### src/rtl/auto_player.sv
// Auto-play song sequencer: steps through a per-song note ROM and drives fre/note_idx/busy/done.
// Optional LOOP_EN macro: at song end, pulse done and restart the same song instead of going idle.
module auto_player #(
    parameter int BEAT_CYCLES = 25_000_000,
    parameter int GAP_CYCLES  = 2_000_000,
    parameter int MAX_NOTES   = 64,
    localparam int IW         = $clog2(MAX_NOTES)
) (
    input  logic          clk,
    input  logic          rst_n,
    input  logic [1:0]    mode,
    input  logic [1:0]    num,
    input  logic          start,
    input  logic          pause,
    output logic [31:0]   fre,
    output logic          busy,
    output logic [IW-1:0] note_idx,
    output logic          done
);
    localparam logic [1:0] MODE_AUTO = 2'b01;
    localparam logic [1:0] SONG_BAD  = 2'b11;
    localparam logic [6:0] END_ENTRY = {5'd31, 2'd0};

    typedef enum logic [1:0] {IDLE, PLAY, GAP, PAUSE} state_t;

    state_t        state, state_n, saved, saved_n;
    logic [1:0]    song, song_n;
    logic [IW-1:0] idx, idx_n;
    logic [31:0]   cnt, cnt_n;
    logic          done_q, done_n;
    logic [6:0]    cur, nxt;
    logic [31:0]   play_len;
    logic          start_ok, last_note;

    // Entry = {code[4:0], dur[1:0]}; anything past the written notes reads as END.
    function automatic logic [6:0] rom(input logic [1:0] s, input logic [IW-1:0] i);
        int k;
        k = int'(i);
        rom = END_ENTRY;
        case (s)
            2'd0: case (k)
                0, 1: rom = {5'd8, 2'd0};
                2, 3: rom = {5'd12, 2'd0};
                4, 5: rom = {5'd13, 2'd0};
                6:    rom = {5'd12, 2'd1};
                default: rom = END_ENTRY;
            endcase
            2'd1: case (k)
                0: rom = {5'd10, 2'd0};
                1: rom = {5'd9, 2'd1};
                2: rom = {5'd8, 2'd0};
                3: rom = {5'd0, 2'd0};
                4: rom = {5'd25, 2'd0};
                5: rom = {5'd21, 2'd2};
                default: rom = END_ENTRY;
            endcase
            2'd2: case (k)
                0: rom = {5'd1, 2'd3};
                1: rom = {5'd6, 2'd0};
                2: rom = {5'd15, 2'd1};
                default: rom = END_ENTRY;
            endcase
            default: rom = END_ENTRY;
        endcase
    endfunction

    // Note code -> tone frequency in Hz; rests and reserved codes are silent.
    function automatic logic [31:0] decode(input logic [4:0] c);
        case (c)
            5'd1:  decode = 32'd131;  5'd2:  decode = 32'd147;  5'd3:  decode = 32'd165;
            5'd4:  decode = 32'd175;  5'd5:  decode = 32'd196;  5'd6:  decode = 32'd220;
            5'd7:  decode = 32'd247;  5'd8:  decode = 32'd262;  5'd9:  decode = 32'd294;
            5'd10: decode = 32'd330;  5'd11: decode = 32'd349;  5'd12: decode = 32'd392;
            5'd13: decode = 32'd440;  5'd14: decode = 32'd494;  5'd15: decode = 32'd523;
            5'd16: decode = 32'd587;  5'd17: decode = 32'd659;  5'd18: decode = 32'd698;
            5'd19: decode = 32'd784;  5'd20: decode = 32'd880;  5'd21: decode = 32'd988;
            default: decode = 32'd0;
        endcase
    endfunction

    assign cur       = rom(song, idx);
    assign nxt       = rom(song, idx + 1'b1);
    assign play_len  = 32'((int'(cur[1:0]) + 1) * BEAT_CYCLES - GAP_CYCLES);
    assign last_note = (idx == IW'(MAX_NOTES - 1)) || ((nxt | 7'b0000011) == 7'b1111111);
    assign start_ok  = start && (mode == MODE_AUTO) && (num != SONG_BAD);

    always_ff @(posedge clk or negedge rst_n) begin
        if (!rst_n) begin
            state  <= IDLE;
            saved  <= PLAY;
            song   <= 2'd0;
            idx    <= '0;
            cnt    <= '0;
            done_q <= 1'b0;
        end else begin
            state  <= state_n;
            saved  <= saved_n;
            song   <= song_n;
            idx    <= idx_n;
            cnt    <= cnt_n;
            done_q <= done_n;
        end
    end

    // Priority: abort > restart > normal advance; pause wraps whatever the advance produced.
    always_comb begin
        state_n = state;
        saved_n = saved;
        song_n  = song;
        idx_n   = idx;
        cnt_n   = cnt;
        done_n  = 1'b0;
        if (state != IDLE && mode != MODE_AUTO) begin
            state_n = IDLE;
            cnt_n   = '0;
        end else if (start_ok) begin
            song_n  = num;
            idx_n   = '0;
            cnt_n   = '0;
            saved_n = PLAY;
            state_n = pause ? PAUSE : PLAY;
        end else begin
            case (state)
                PLAY, GAP: begin
                    if (state == PLAY) begin
                        if (cnt == play_len - 32'd1) begin
                            state_n = GAP;
                            cnt_n   = '0;
                        end else cnt_n = cnt + 32'd1;
                    end else if (cnt == 32'(GAP_CYCLES - 1)) begin
                        cnt_n = '0;
                        if (last_note) begin
                            done_n = 1'b1;
`ifdef LOOP_EN
                            idx_n   = '0;
                            state_n = PLAY;
`else
                            state_n = IDLE;
`endif
                        end else begin
                            idx_n   = idx + 1'b1;
                            state_n = PLAY;
                        end
                    end else cnt_n = cnt + 32'd1;
                    if (pause && state_n != IDLE) begin
                        saved_n = state_n;
                        state_n = PAUSE;
                    end
                end
                PAUSE:   if (!pause) state_n = saved;
                default: ;
            endcase
        end
    end

    always_comb begin
        fre      = (state == PLAY) ? decode(cur[6:2]) : 32'd0;
        busy     = (state != IDLE);
        note_idx = idx;
        done     = done_q;
    end
endmodule

### config.mk
export PLATFORM = ihp-sg13g2
export DESIGN_NAME = auto_player
export DESIGN_NICKNAME = d
export VERILOG_FILES = /design/src/rtl/auto_player.sv
export SDC_FILE = /design/constraint.sdc
export NUM_CORES = 1
export LEC_CHECK = 0
export BUFFER_PORTS_ARGS = -buffer_cell sg13g2_buf_2
export CAP_MARGIN = 40
export CORE_MARGIN = 30
export CORE_UTILIZATION = 60
export CTS_BUF_LIST = sg13g2_buf_8
export CTS_CLUSTER_SIZE = 6
export DETAILED_ROUTE_END_ITERATION = 7
export HOLD_SLACK_MARGIN = 0.15
export PLACE_DENSITY = 0.83
export SKIP_CTS_REPAIR_TIMING = 1
export SLEW_MARGIN = 30
export SYNTH_ARGS = -nofsm -noshare
export SYNTH_HDL_FRONTEND = slang
export SYNTH_SLANG_ARGS = --single-unit
### constraint.sdc
create_clock -name clk -period 2.02 [get_ports clk]
set_clock_uncertainty 0.1 [all_clocks]
set_input_delay 0.404 -clock clk [delete_from_list [all_inputs] [get_ports clk]]
set_output_delay 0.404 -clock clk [all_outputs]
set_load 0.005 [all_outputs]
==> flow_summary.yaml, run 1 <==
route:
  wl_metal3_um: 5300
  drc: 0
  viasPerCell: 6.47
  antenna_left: 0
  metal2Wirelength_um: 6480
  finalWirelength_um: 12500
  dr_wl_metal4_um: 705
  vias: 3204
  avgRoutedWirePerCell_um: 25.2
  drt_iter0_drc: 215
  drtPass1Iterations: 4
synthesis:
  synth.cell_area_um2: 6060
  syn_inst: 456
  yosysSeqAreaShare: 0.364
  synthTopCellsByArea: "dfrbpq_1 (36%), o21ai_1 (6.3%), nor2_1 (6.0%)"
  yosysWarnings: 1
  yosysUniqueCellTypes: 32
  yosysTopAreaCell: "dfrbpq_1"
  avgSynthCellArea_um2: 13.3
  synth_seq_cells: 45
  synth_top_cell_area_share: 0.364
pwr:
  switching_share: 0.192
  p_comb_frac: 0.118
  p_seq_frac: 0.610
  powerDensity_nw_per_um2: 315
  p_sw_uw: 393
  ir_worst_vdd_mv: 3.61
  intPower_uw: 1650
  p_clk_frac: 0.273
  power.total_uw: 2050
  leakagePower_uw: 0.232
cts:
  cts_tree: "built"
  cts_buffer_depth: 2
  clock_sinks: 45
  htree_levels: 3
  cts_made_buffers: 9
  clk_pin_slew_worst_paths_ns: 0.03
  root_buffer: "buf_8"
  worstSkewPairLatency_ns: 0.17
worst_setup_path:
  crit_path_start_kind: "register"
  critPathLaunch: "cnt[7]"
  critPathCapture: "cnt[31]"
  crit_required_ns: 1.97
  endpoint_kind: "register"
  reg2reg_to: "cnt[31]"
  reg2reg_depth: 8
  cp_max_fo: 7
  r2r_start: "cnt[7]"
  critPathKind: "reg2reg"
  r2r_slack_ns: 0.12
  crit_arrival_ns: 1.85
sta:
  drv_fanout: 0
  slew-limit-headroom: 0.863
  whs_ns: 0.210
  drv_slew: 0
  setup_viol: 0
  clock.fmax_ghz: 0.527
  period_share: 0.940
  worst_slew_pin_slew_ns: 0.344
  hold_viol_final: 0
  setup_ws_ns: 0.122
  period_minus_slack_ns: 1.90
grt:
  overflow: 0
  grt_max_degree: 9
  grt_usage: 0.0654
  grt_pass1_vias: 3108
  antenna_found_initial: 0
  grt_pass1_wl_um: 19600
final_layout:
  multi_input_area_um2: 3310
  final_common_cell: "nor2_1"
  nets: 502
  final_layout_size_suffix_gt1_frac: 0.0929
  area_growth_pct: 7.34
  finalInstanceArea_um2: 6500
  regArea_um2: 2210
  final_cell_mix: "nor2_1 (49), dfrbpq_1 (44), o21ai_1 (42)"
  fillers: 522
  antennaDiodeCount: 0
die:
  core.rowCount: 26
  coreArea_um2: 9810
  tap_cells: 0
  dieHeight_um: 160
  initial_core_util: 0.617
  dieArea_um2: 25800
  num_io_pins: 48
  die-width_um: 160
placed_design:
  dpl.hpwl_um: 9920
  place_congestion: 0.521
  portBuffers: 25
  dpl-instance-area_um2: 6210
  pre_cts_ws_ns: 0.129
job:
  maxCapViolCount: 0
outcome:
  status: "completed"
hold_path:
  hold_class: "reg2reg"
## routing by layer
layer | track usage | part of all wire | vias up
Metal2 | 0.173 | 0.52 | 1442
Metal1 | - | - | 1624
Metal5 | 0 | 0 | -
Metal4 | 0.00138 | 0.057 | 0
Metal3 | 0.0962 | 0.42 | 138
## worst max-delay path, cell delays in order, from the launching register on
cell and delay (ns):
dfrbpq_1 0.24, and3_1 0.22, nand4_1 0.25, nor4_2 0.23, nand4_1 0.25, nor2_2 0.15, nand4_1 0.15, xor2_1 0.13
nor2_2 0.05
## state kept, by name, indices dropped and copies added, names as in the netlist
name / count
state: 2
song: 2
saved: 2
note_idx: 6
done: 1
cnt: 32
## cell families (layout without fill, tap and decap cells)
family                    Yosys count  after routing  synth area share
AOI/OAI and AO/OA                  91             91             0.153
other                               1             22           0.00120
xor gates and xnor gates           18             18            0.0431
DFF                                45             45             0.364
muxes                               3              3           0.00899
and+or+nand+nor                   226            226             0.337
buffers and inverters              72             90            0.0926
## cells in the mapped netlist (all sizes together)
cell    count
buf        57
nor2       52
dfrbpq     45
o21ai      42
nand2      38
a21oi      24
nand2b     19
nand3      17
a21o       16
and2       16
nor3       16
inv        15
xor2       14
nand4      12
nor2b      12
nor4       11
or2        11
a221oi      7
and4        7
or3         7
nand3b      4
xnor2       4
and3        3
mux2        3
a22oi       2
or4         1
tielo       1
## cell type report
class | instances | share of cell area
flip-flops and latches | 45 | 0.339
inverters | 15 | 0.0126
clock inverters | 3 | 0.00251
multi-input cells | 338 | 0.509
repair buffers | 63 | 0.0795
tie cells | 22 | 0.0246
clock buffers | 9 | 0.0327
## how the worst min path moves through the flow
stage / cells after the start / slack [ns] / to / from
after detailed placement: 1 / 0.19 / note_idx[4] / note_idx[4]
after global placement: 1 / 0.18 / note_idx[4] / note_idx[4]
after floorplan: 1 / 0.18 / note_idx[3] / note_idx[3]
after CTS: 1 / 0.20 / note_idx[4] / note_idx[4]
final: 1 / 0.21 / cnt[29] / cnt[29]
after global routing: 1 / 0.23 / cnt[29] / cnt[29]
## power by group through the flow
stage | Combinational, uW | Clock, uW | Sequential, uW
6_report | 241 | 558 | 1250
5_1_grt | 269 | 599 | 1250
4_1_cts | 229 | 567 | 1250
3_5_place_dp | 227 | 0 | 1260
3_3_place_gp | 220 | 0 | 1260
2_1_floorplan | 168 | 0 | 1250
## metrics by stage
step,setup TNS (ns),utilization,cells
2_1_floorplan,0,-,477
3_3_place_gp,0,0.633,480
3_5_place_dp,0,0.633,480
4_1_cts,-0.0123,0.656,492
5_1_grt,-0.0420,0.663,495
6_report,0,0.663,495
(Power assumes the default switching activity.)
==> inputs of run 2 (changes only) <==
==> constraint.sdc (replaced) <==
create_clock -name clk -period 2.02 [get_ports clk]
set_clock_uncertainty 0.1 [all_clocks]
set_input_delay 0.404 -clock clk [delete_from_list [all_inputs] [get_ports clk]]
set_output_delay 0.404 -clock clk [all_outputs]
set_load 0.1 [all_outputs]
==> run 2 against run 1 <==
Compared with the run above: clock-buffer cell count unchanged; clock power is 2% higher; register-to-register slack better by 0.07 ns; worst hold slack got worse by 0.012 ns; sequential power hardly changed; cell count rose by 1.6%; largest cell class unchanged; largest power group unchanged.
==> flow_summary.yaml, run 2 (same netlist as run 1, synthesis figures left out) <==
outcome:
  status: "completed"
die:
  coreArea_um2: 9810
  core.rowCount: 26
  die-width_um: 160
  num_io_pins: 48
  dieArea_um2: 25800
  dieHeight_um: 160
  tap_cells: 0
  initial_core_util: 0.617
sta:
  whs_ns: 0.197
  period_minus_slack_ns: 1.92
  setup_viol: 0
  hold_viol_final: 0
  drv_slew: 0
  slew-limit-headroom: 0.878
  worst_slew_pin_slew_ns: 0.305
  drv_fanout: 0
  clock.fmax_ghz: 0.522
  period_share: 0.949
worst_setup_path:
  crit_arrival_ns: 1.41
  crit_required_ns: 1.52
  r2r_slack_ns: 0.19
  critPathKind: "reg2out"
  r2r_start: "cnt[2]"
  endpoint_kind: "output port"
  slowest_stage: "dfrbpq_2"
  path_cells: "buf_2 -> nor2_1 -> a21oi_1 -> o21ai_1 -> nand2_2 -> nor2b_1 -> or2_1 -> and3_1 -> buf_16"
  reg2reg_to: "cnt[31]"
  path_depth: 9
  crit_path_start_kind: "register"
  crit_buf_inv: 2
  cpLargestDelayFamily: "simple AND/OR/NAND/NOR gates"
  reg2reg_depth: 9
  cp_max_fo: 7
  cpPeakStageDelay_ns: 0.21
cts:
  cts_buffer_depth: 2
  cts_made_buffers: 9
  root_buffer: "buf_8"
  clk_pin_slew_worst_paths_ns: 0.03
  clock_sinks: 45
  htree_levels: 3
  cts_tree: "built"
  worstSkewPairLatency_ns: 0.17
final_layout:
  finalInstanceArea_um2: 6680
  multi_input_area_um2: 3330
  final_common_cell: "nor2_1"
  nets: 506
  final_layout_size_suffix_gt1_frac: 0.119
  final_cell_mix: "nor2_1 (49), o21ai_1 (42), dfrbpq_1 (39)"
  largest_register_ffs: 32
  regArea_um2: 2220
  area_growth_pct: 10.3
  largest-register: "cnt"
  antennaDiodeCount: 0
  fillers: 499
pwr:
  intPower_uw: 1670
  p_clk_frac: 0.261
  powerDensity_nw_per_um2: 327
  switching_share: 0.237
  p_comb_frac: 0.167
  p_seq_frac: 0.572
  p_sw_uw: 518
  leakagePower_uw: 0.229
  ir_worst_vdd_mv: 3.71
hold_path:
  holdPathEnd: "note_idx[4]"
  hold_path_depth: 1
  hold_start: "note_idx[4]"
  hold_class: "reg2reg"
route:
  avgRoutedWirePerCell_um: 25.1
  dr_wl_metal4_um: 705
  drc: 0
  metal2Wirelength_um: 6450
  finalWirelength_um: 12600
  drt_iter0_drc: 230
  wl_metal3_um: 5420
  vias: 3285
  viasPerCell: 6.53
  drtPass1Iterations: 4
  antenna_left: 0
grt:
  grt_pass1_wl_um: 19900
  grt_max_degree: 9
  antenna_found_initial: 0
  grt_usage: 0.0655
  overflow: 0
  grt_pass1_vias: 3209
job:
  maxCapViolCount: 0
placed_design:
  place_congestion: 0.534
  portBuffers: 25
  dpl-instance-area_um2: 6330
  dpl.hpwl_um: 10000
[run 2: cell types whose count changed in the layout (fill, tap and decap cells not counted), sizes merged]
cell	delta
buf	+4
inv	+4
[run 2: stage by stage]
step	setup TNS (ns)	total power [uW]	std cells	util	setup slack, ns
after floorplan	-0.721	1530	477	-	-0.370
after global placement	0	1600	483	0.645	0.167
after detailed placement	0	1610	483	0.645	0.111
after CTS	0	2170	499	0.670	0.00776
after global routing	-0.0168	2250	503	0.681	-0.0168
final	0	2180	503	0.681	0.103
[run 2: power groups by stage]
stage	Clock, uW	Sequential (uW)	Combinational (uW)
6_report	571	1250	364
5_1_grt	609	1250	393
4_1_cts	577	1250	349
3_5_place_dp	0	1260	349
3_3_place_gp	0	1260	343
2_1_floorplan	0	1250	283
[run 2: worst max path at each step]
stage	from	slack (ns)	to
finish	song[1]	0.10	fre[4]
global route	song[1]	-0.02	fre[4]
CTS	song[1]	0.008	fre[4]
detailed placement	cnt[7]	0.11	cnt[31]
global placement	cnt[7]	0.17	cnt[31]
floorplan	note_idx[2]	-0.37	fre[7]
[run 2: layout make-up]
type | count | area share
multi-input cells | 338 | 0.499
flip-flops and latches | 45 | 0.332
repair buffers | 67 | 0.0942
clock buffers | 9 | 0.0318
tie cells | 22 | 0.0239
inverters | 15 | 0.0141
clock inverters | 7 | 0.00570
[run 2: routing by layer]
layer,GRT usage,vias to the layer above,share of wire
Metal5,0,-,0.0033
Metal1,-,1638,-
Metal2,0.167,1526,0.51
Metal4,0.00260,5,0.056
Metal3,0.0998,116,0.43
==> inputs of run 3 (changes only) <==
==> config.mk (replaced) <==
export PLATFORM = ihp-sg13g2
export DESIGN_NAME = auto_player
export DESIGN_NICKNAME = d
export VERILOG_FILES = /design/src/rtl/auto_player.sv
export SDC_FILE = /design/constraint.sdc
export NUM_CORES = 1
export LEC_CHECK = 0
export CAP_MARGIN = 40
export CORE_MARGIN = 30
export CORE_UTILIZATION = 50
export CTS_BUF_LIST = sg13g2_buf_8
export CTS_CLUSTER_SIZE = 6
export DETAILED_ROUTE_END_ITERATION = 7
export DONT_BUFFER_PORTS = 1
export HOLD_SLACK_MARGIN = 0.15
export PLACE_DENSITY = 0.66
export SKIP_CTS_REPAIR_TIMING = 1
export SLEW_MARGIN = 30
export SYNTH_ARGS = -nofsm -noshare
export SYNTH_HDL_FRONTEND = slang
export SYNTH_SLANG_ARGS = --single-unit
export TNS_END_PERCENT = 10
==> run 3 against run 2 <==
Compared with the run above: sequential power is essentially flat; clock-buffer cell count is the same; final area shrank 1.9%; combinational power shrank 4%; non-clock buffer count shrank 21; first-iteration DRC count shrank 21%; worst hold slack gained 0.017 ns; global-route usage shrank 0.72 points; critical path type unchanged; highest routed layer unchanged.
==> flow_summary.yaml, run 3 (same netlist as run 1, synthesis figures left out) <==
worst_setup_path:
  reg2reg_to: "cnt[31]"
  crit_path_start_kind: "register"
  cpLargestDelayFamily: "simple AND/OR/NAND/NOR gates"
  endpoint_kind: "output port"
  path_cells: "buf_4 -> inv_8 -> mux2_1 -> o21ai_1 -> nand2_2 -> a21oi_1 -> or2_1 -> and3_1 -> buf_8"
  crit_buf_inv: 3
  crit_arrival_ns: 1.44
  cpPeakStageDelay_ns: 0.24
  cp_max_fo: 8
  r2r_slack_ns: 0.13
  reg2reg_depth: 8
  crit_required_ns: 1.52
  r2r_start: "cnt[2]"
  critPathKind: "reg2out"
  slowest_stage: "dfrbpq_2"
route:
  viasPerCell: 6.51
  drc: 0
  drt_iter0_drc: 181
  drtPass1Iterations: 4
  finalWirelength_um: 12700
  antenna_left: 0
  avgRoutedWirePerCell_um: 26.3
  vias: 3139
pwr:
  leakagePower_uw: 0.362
  powerDensity_nw_per_um2: 332
  p_comb_frac: 0.160
  p_clk_frac: 0.266
  p_seq_frac: 0.573
  intPower_uw: 1670
  switching_share: 0.234
  p_sw_uw: 508
  ir_worst_vdd_mv: 4.40
hold_path:
  hold_path_depth: 2
  holdPathEnd: "saved[0]"
  hold_start: "saved[0]"
  hold_class: "reg2reg"
sta:
  period_share: 0.962
  period_minus_slack_ns: 1.94
  tns_ns: 0
  rsz0062_at_grt: "true"
  slew-limit-headroom: 0.820
  drv_fanout: 0
  whs_ns: 0.214
  setup_ws_ns: 0.0767
  clock.fmax_ghz: 0.515
  worst_slew_pin_slew_ns: 0.452
  hold_viol_final: 0
  drv_slew: 0
  setup_viol: 0
final_layout:
  final_cell_mix: "nor2_1 (49), o21ai_1 (42), dfrbpq_1 (40)"
  largest-register: "cnt"
  final_common_cell: "nor2_1"
  final_layout_size_suffix_gt1_frac: 0.0892
  final_cell_count_no_fill: 482
  fillers: 721
  area_growth_pct: 8.18
  antennaDiodeCount: 0
  fin_util: 0.546
  regArea_um2: 2210
  largest_register_ffs: 32
  multi_input_area_um2: 3320
  nets: 485
grt:
  grt_pass1_vias: 2981
  overflow: 0
  grt_max_degree: 46
  grt_usage: 0.0582
  antenna_found_initial: 0
  grt_pass1_wl_um: 19400
cts:
  clk_pin_slew_worst_paths_ns: 0.03
  cts_made_buffers: 9
  worstSkewPairLatency_ns: 0.17
  cts_buffer_depth: 2
  root_buffer: "buf_8"
  cts_tree: "built"
  htree_levels: 3
  clock_sinks: 45
placed_design:
  portBuffers: 0
  dpl.hpwl_um: 9770
  placedCellCount: 464
  pre_cts_ws_ns: 0.125
  place_congestion: 0.510
die:
  core.rowCount: 29
  num_io_pins: 48
  dieArea_um2: 28900
  tap_cells: 0
  coreArea_um2: 12000
  dieHeight_um: 170
  die-width_um: 170
  initial_core_util: 0.505
job:
  maxCapViolCount: 0
outcome:
  status: "completed"
==> run 3: per-stage QoR <==
step | cell area [um^2] | power [uW]
floorplan | 6330 | 1530
global placement | 6250 | 1590
detailed placement | 6250 | 1600
CTS | 6500 | 2170
global route | 6550 | 2240
finish | 6550 | 2170
==> run 3: worst max-delay path by stage <==
| stage | end | slack, ns | startpoint | cells after the start |
|---|---|---|---|---|
| after floorplan | fre[7] | -0.37 | note_idx[2] | 7 |
| after global placement | cnt[6] | 0.16 | cnt[2] | 9 |
| after detailed placement | cnt[31] | 0.12 | cnt[7] | 8 |
| after CTS | fre[4] | 0.007 | note_idx[1] | 9 |
| after global routing | cnt[31] | -0.04 | cnt[2] | 8 |
| final | fre[4] | 0.08 | note_idx[2] | 9 |
==> run 3: cell type report <==
cell class                      instances  area share
Inverter                               15      0.0144
Multi-Input combinational cell        338       0.506
Sequential cell                        45       0.338
Clock buffer                            9      0.0324
Clock inverter                          7     0.00582
Tie cell                               22      0.0244
Timing Repair Buffer                   46      0.0789
==> run 3: worst min-delay path, delay by kind of cell, from the launching register on <==
kind	cells	cell delay (ns)
AOI/OAI and AO/OA	1	0.07
buffers and inverters	1	0.04
DFF	1	0.16
==> run 3: metal layers <==
layer,track usage,up-vias,wire (um)
Metal5,0,-,4
Metal4,0,3,465
Metal3,0.0866,92,5470
Metal2,0.154,1449,6710
Metal1,-,1595,-
==> run 3: power groups by stage <==
stage	sequential [uW]	combinational, uW	clock, uW
after floorplan	1250	282	0
after detailed placement	1260	339	0
after global placement	1260	335	0
final	1250	349	579
after CTS	1250	340	588
after global routing	1250	374	621
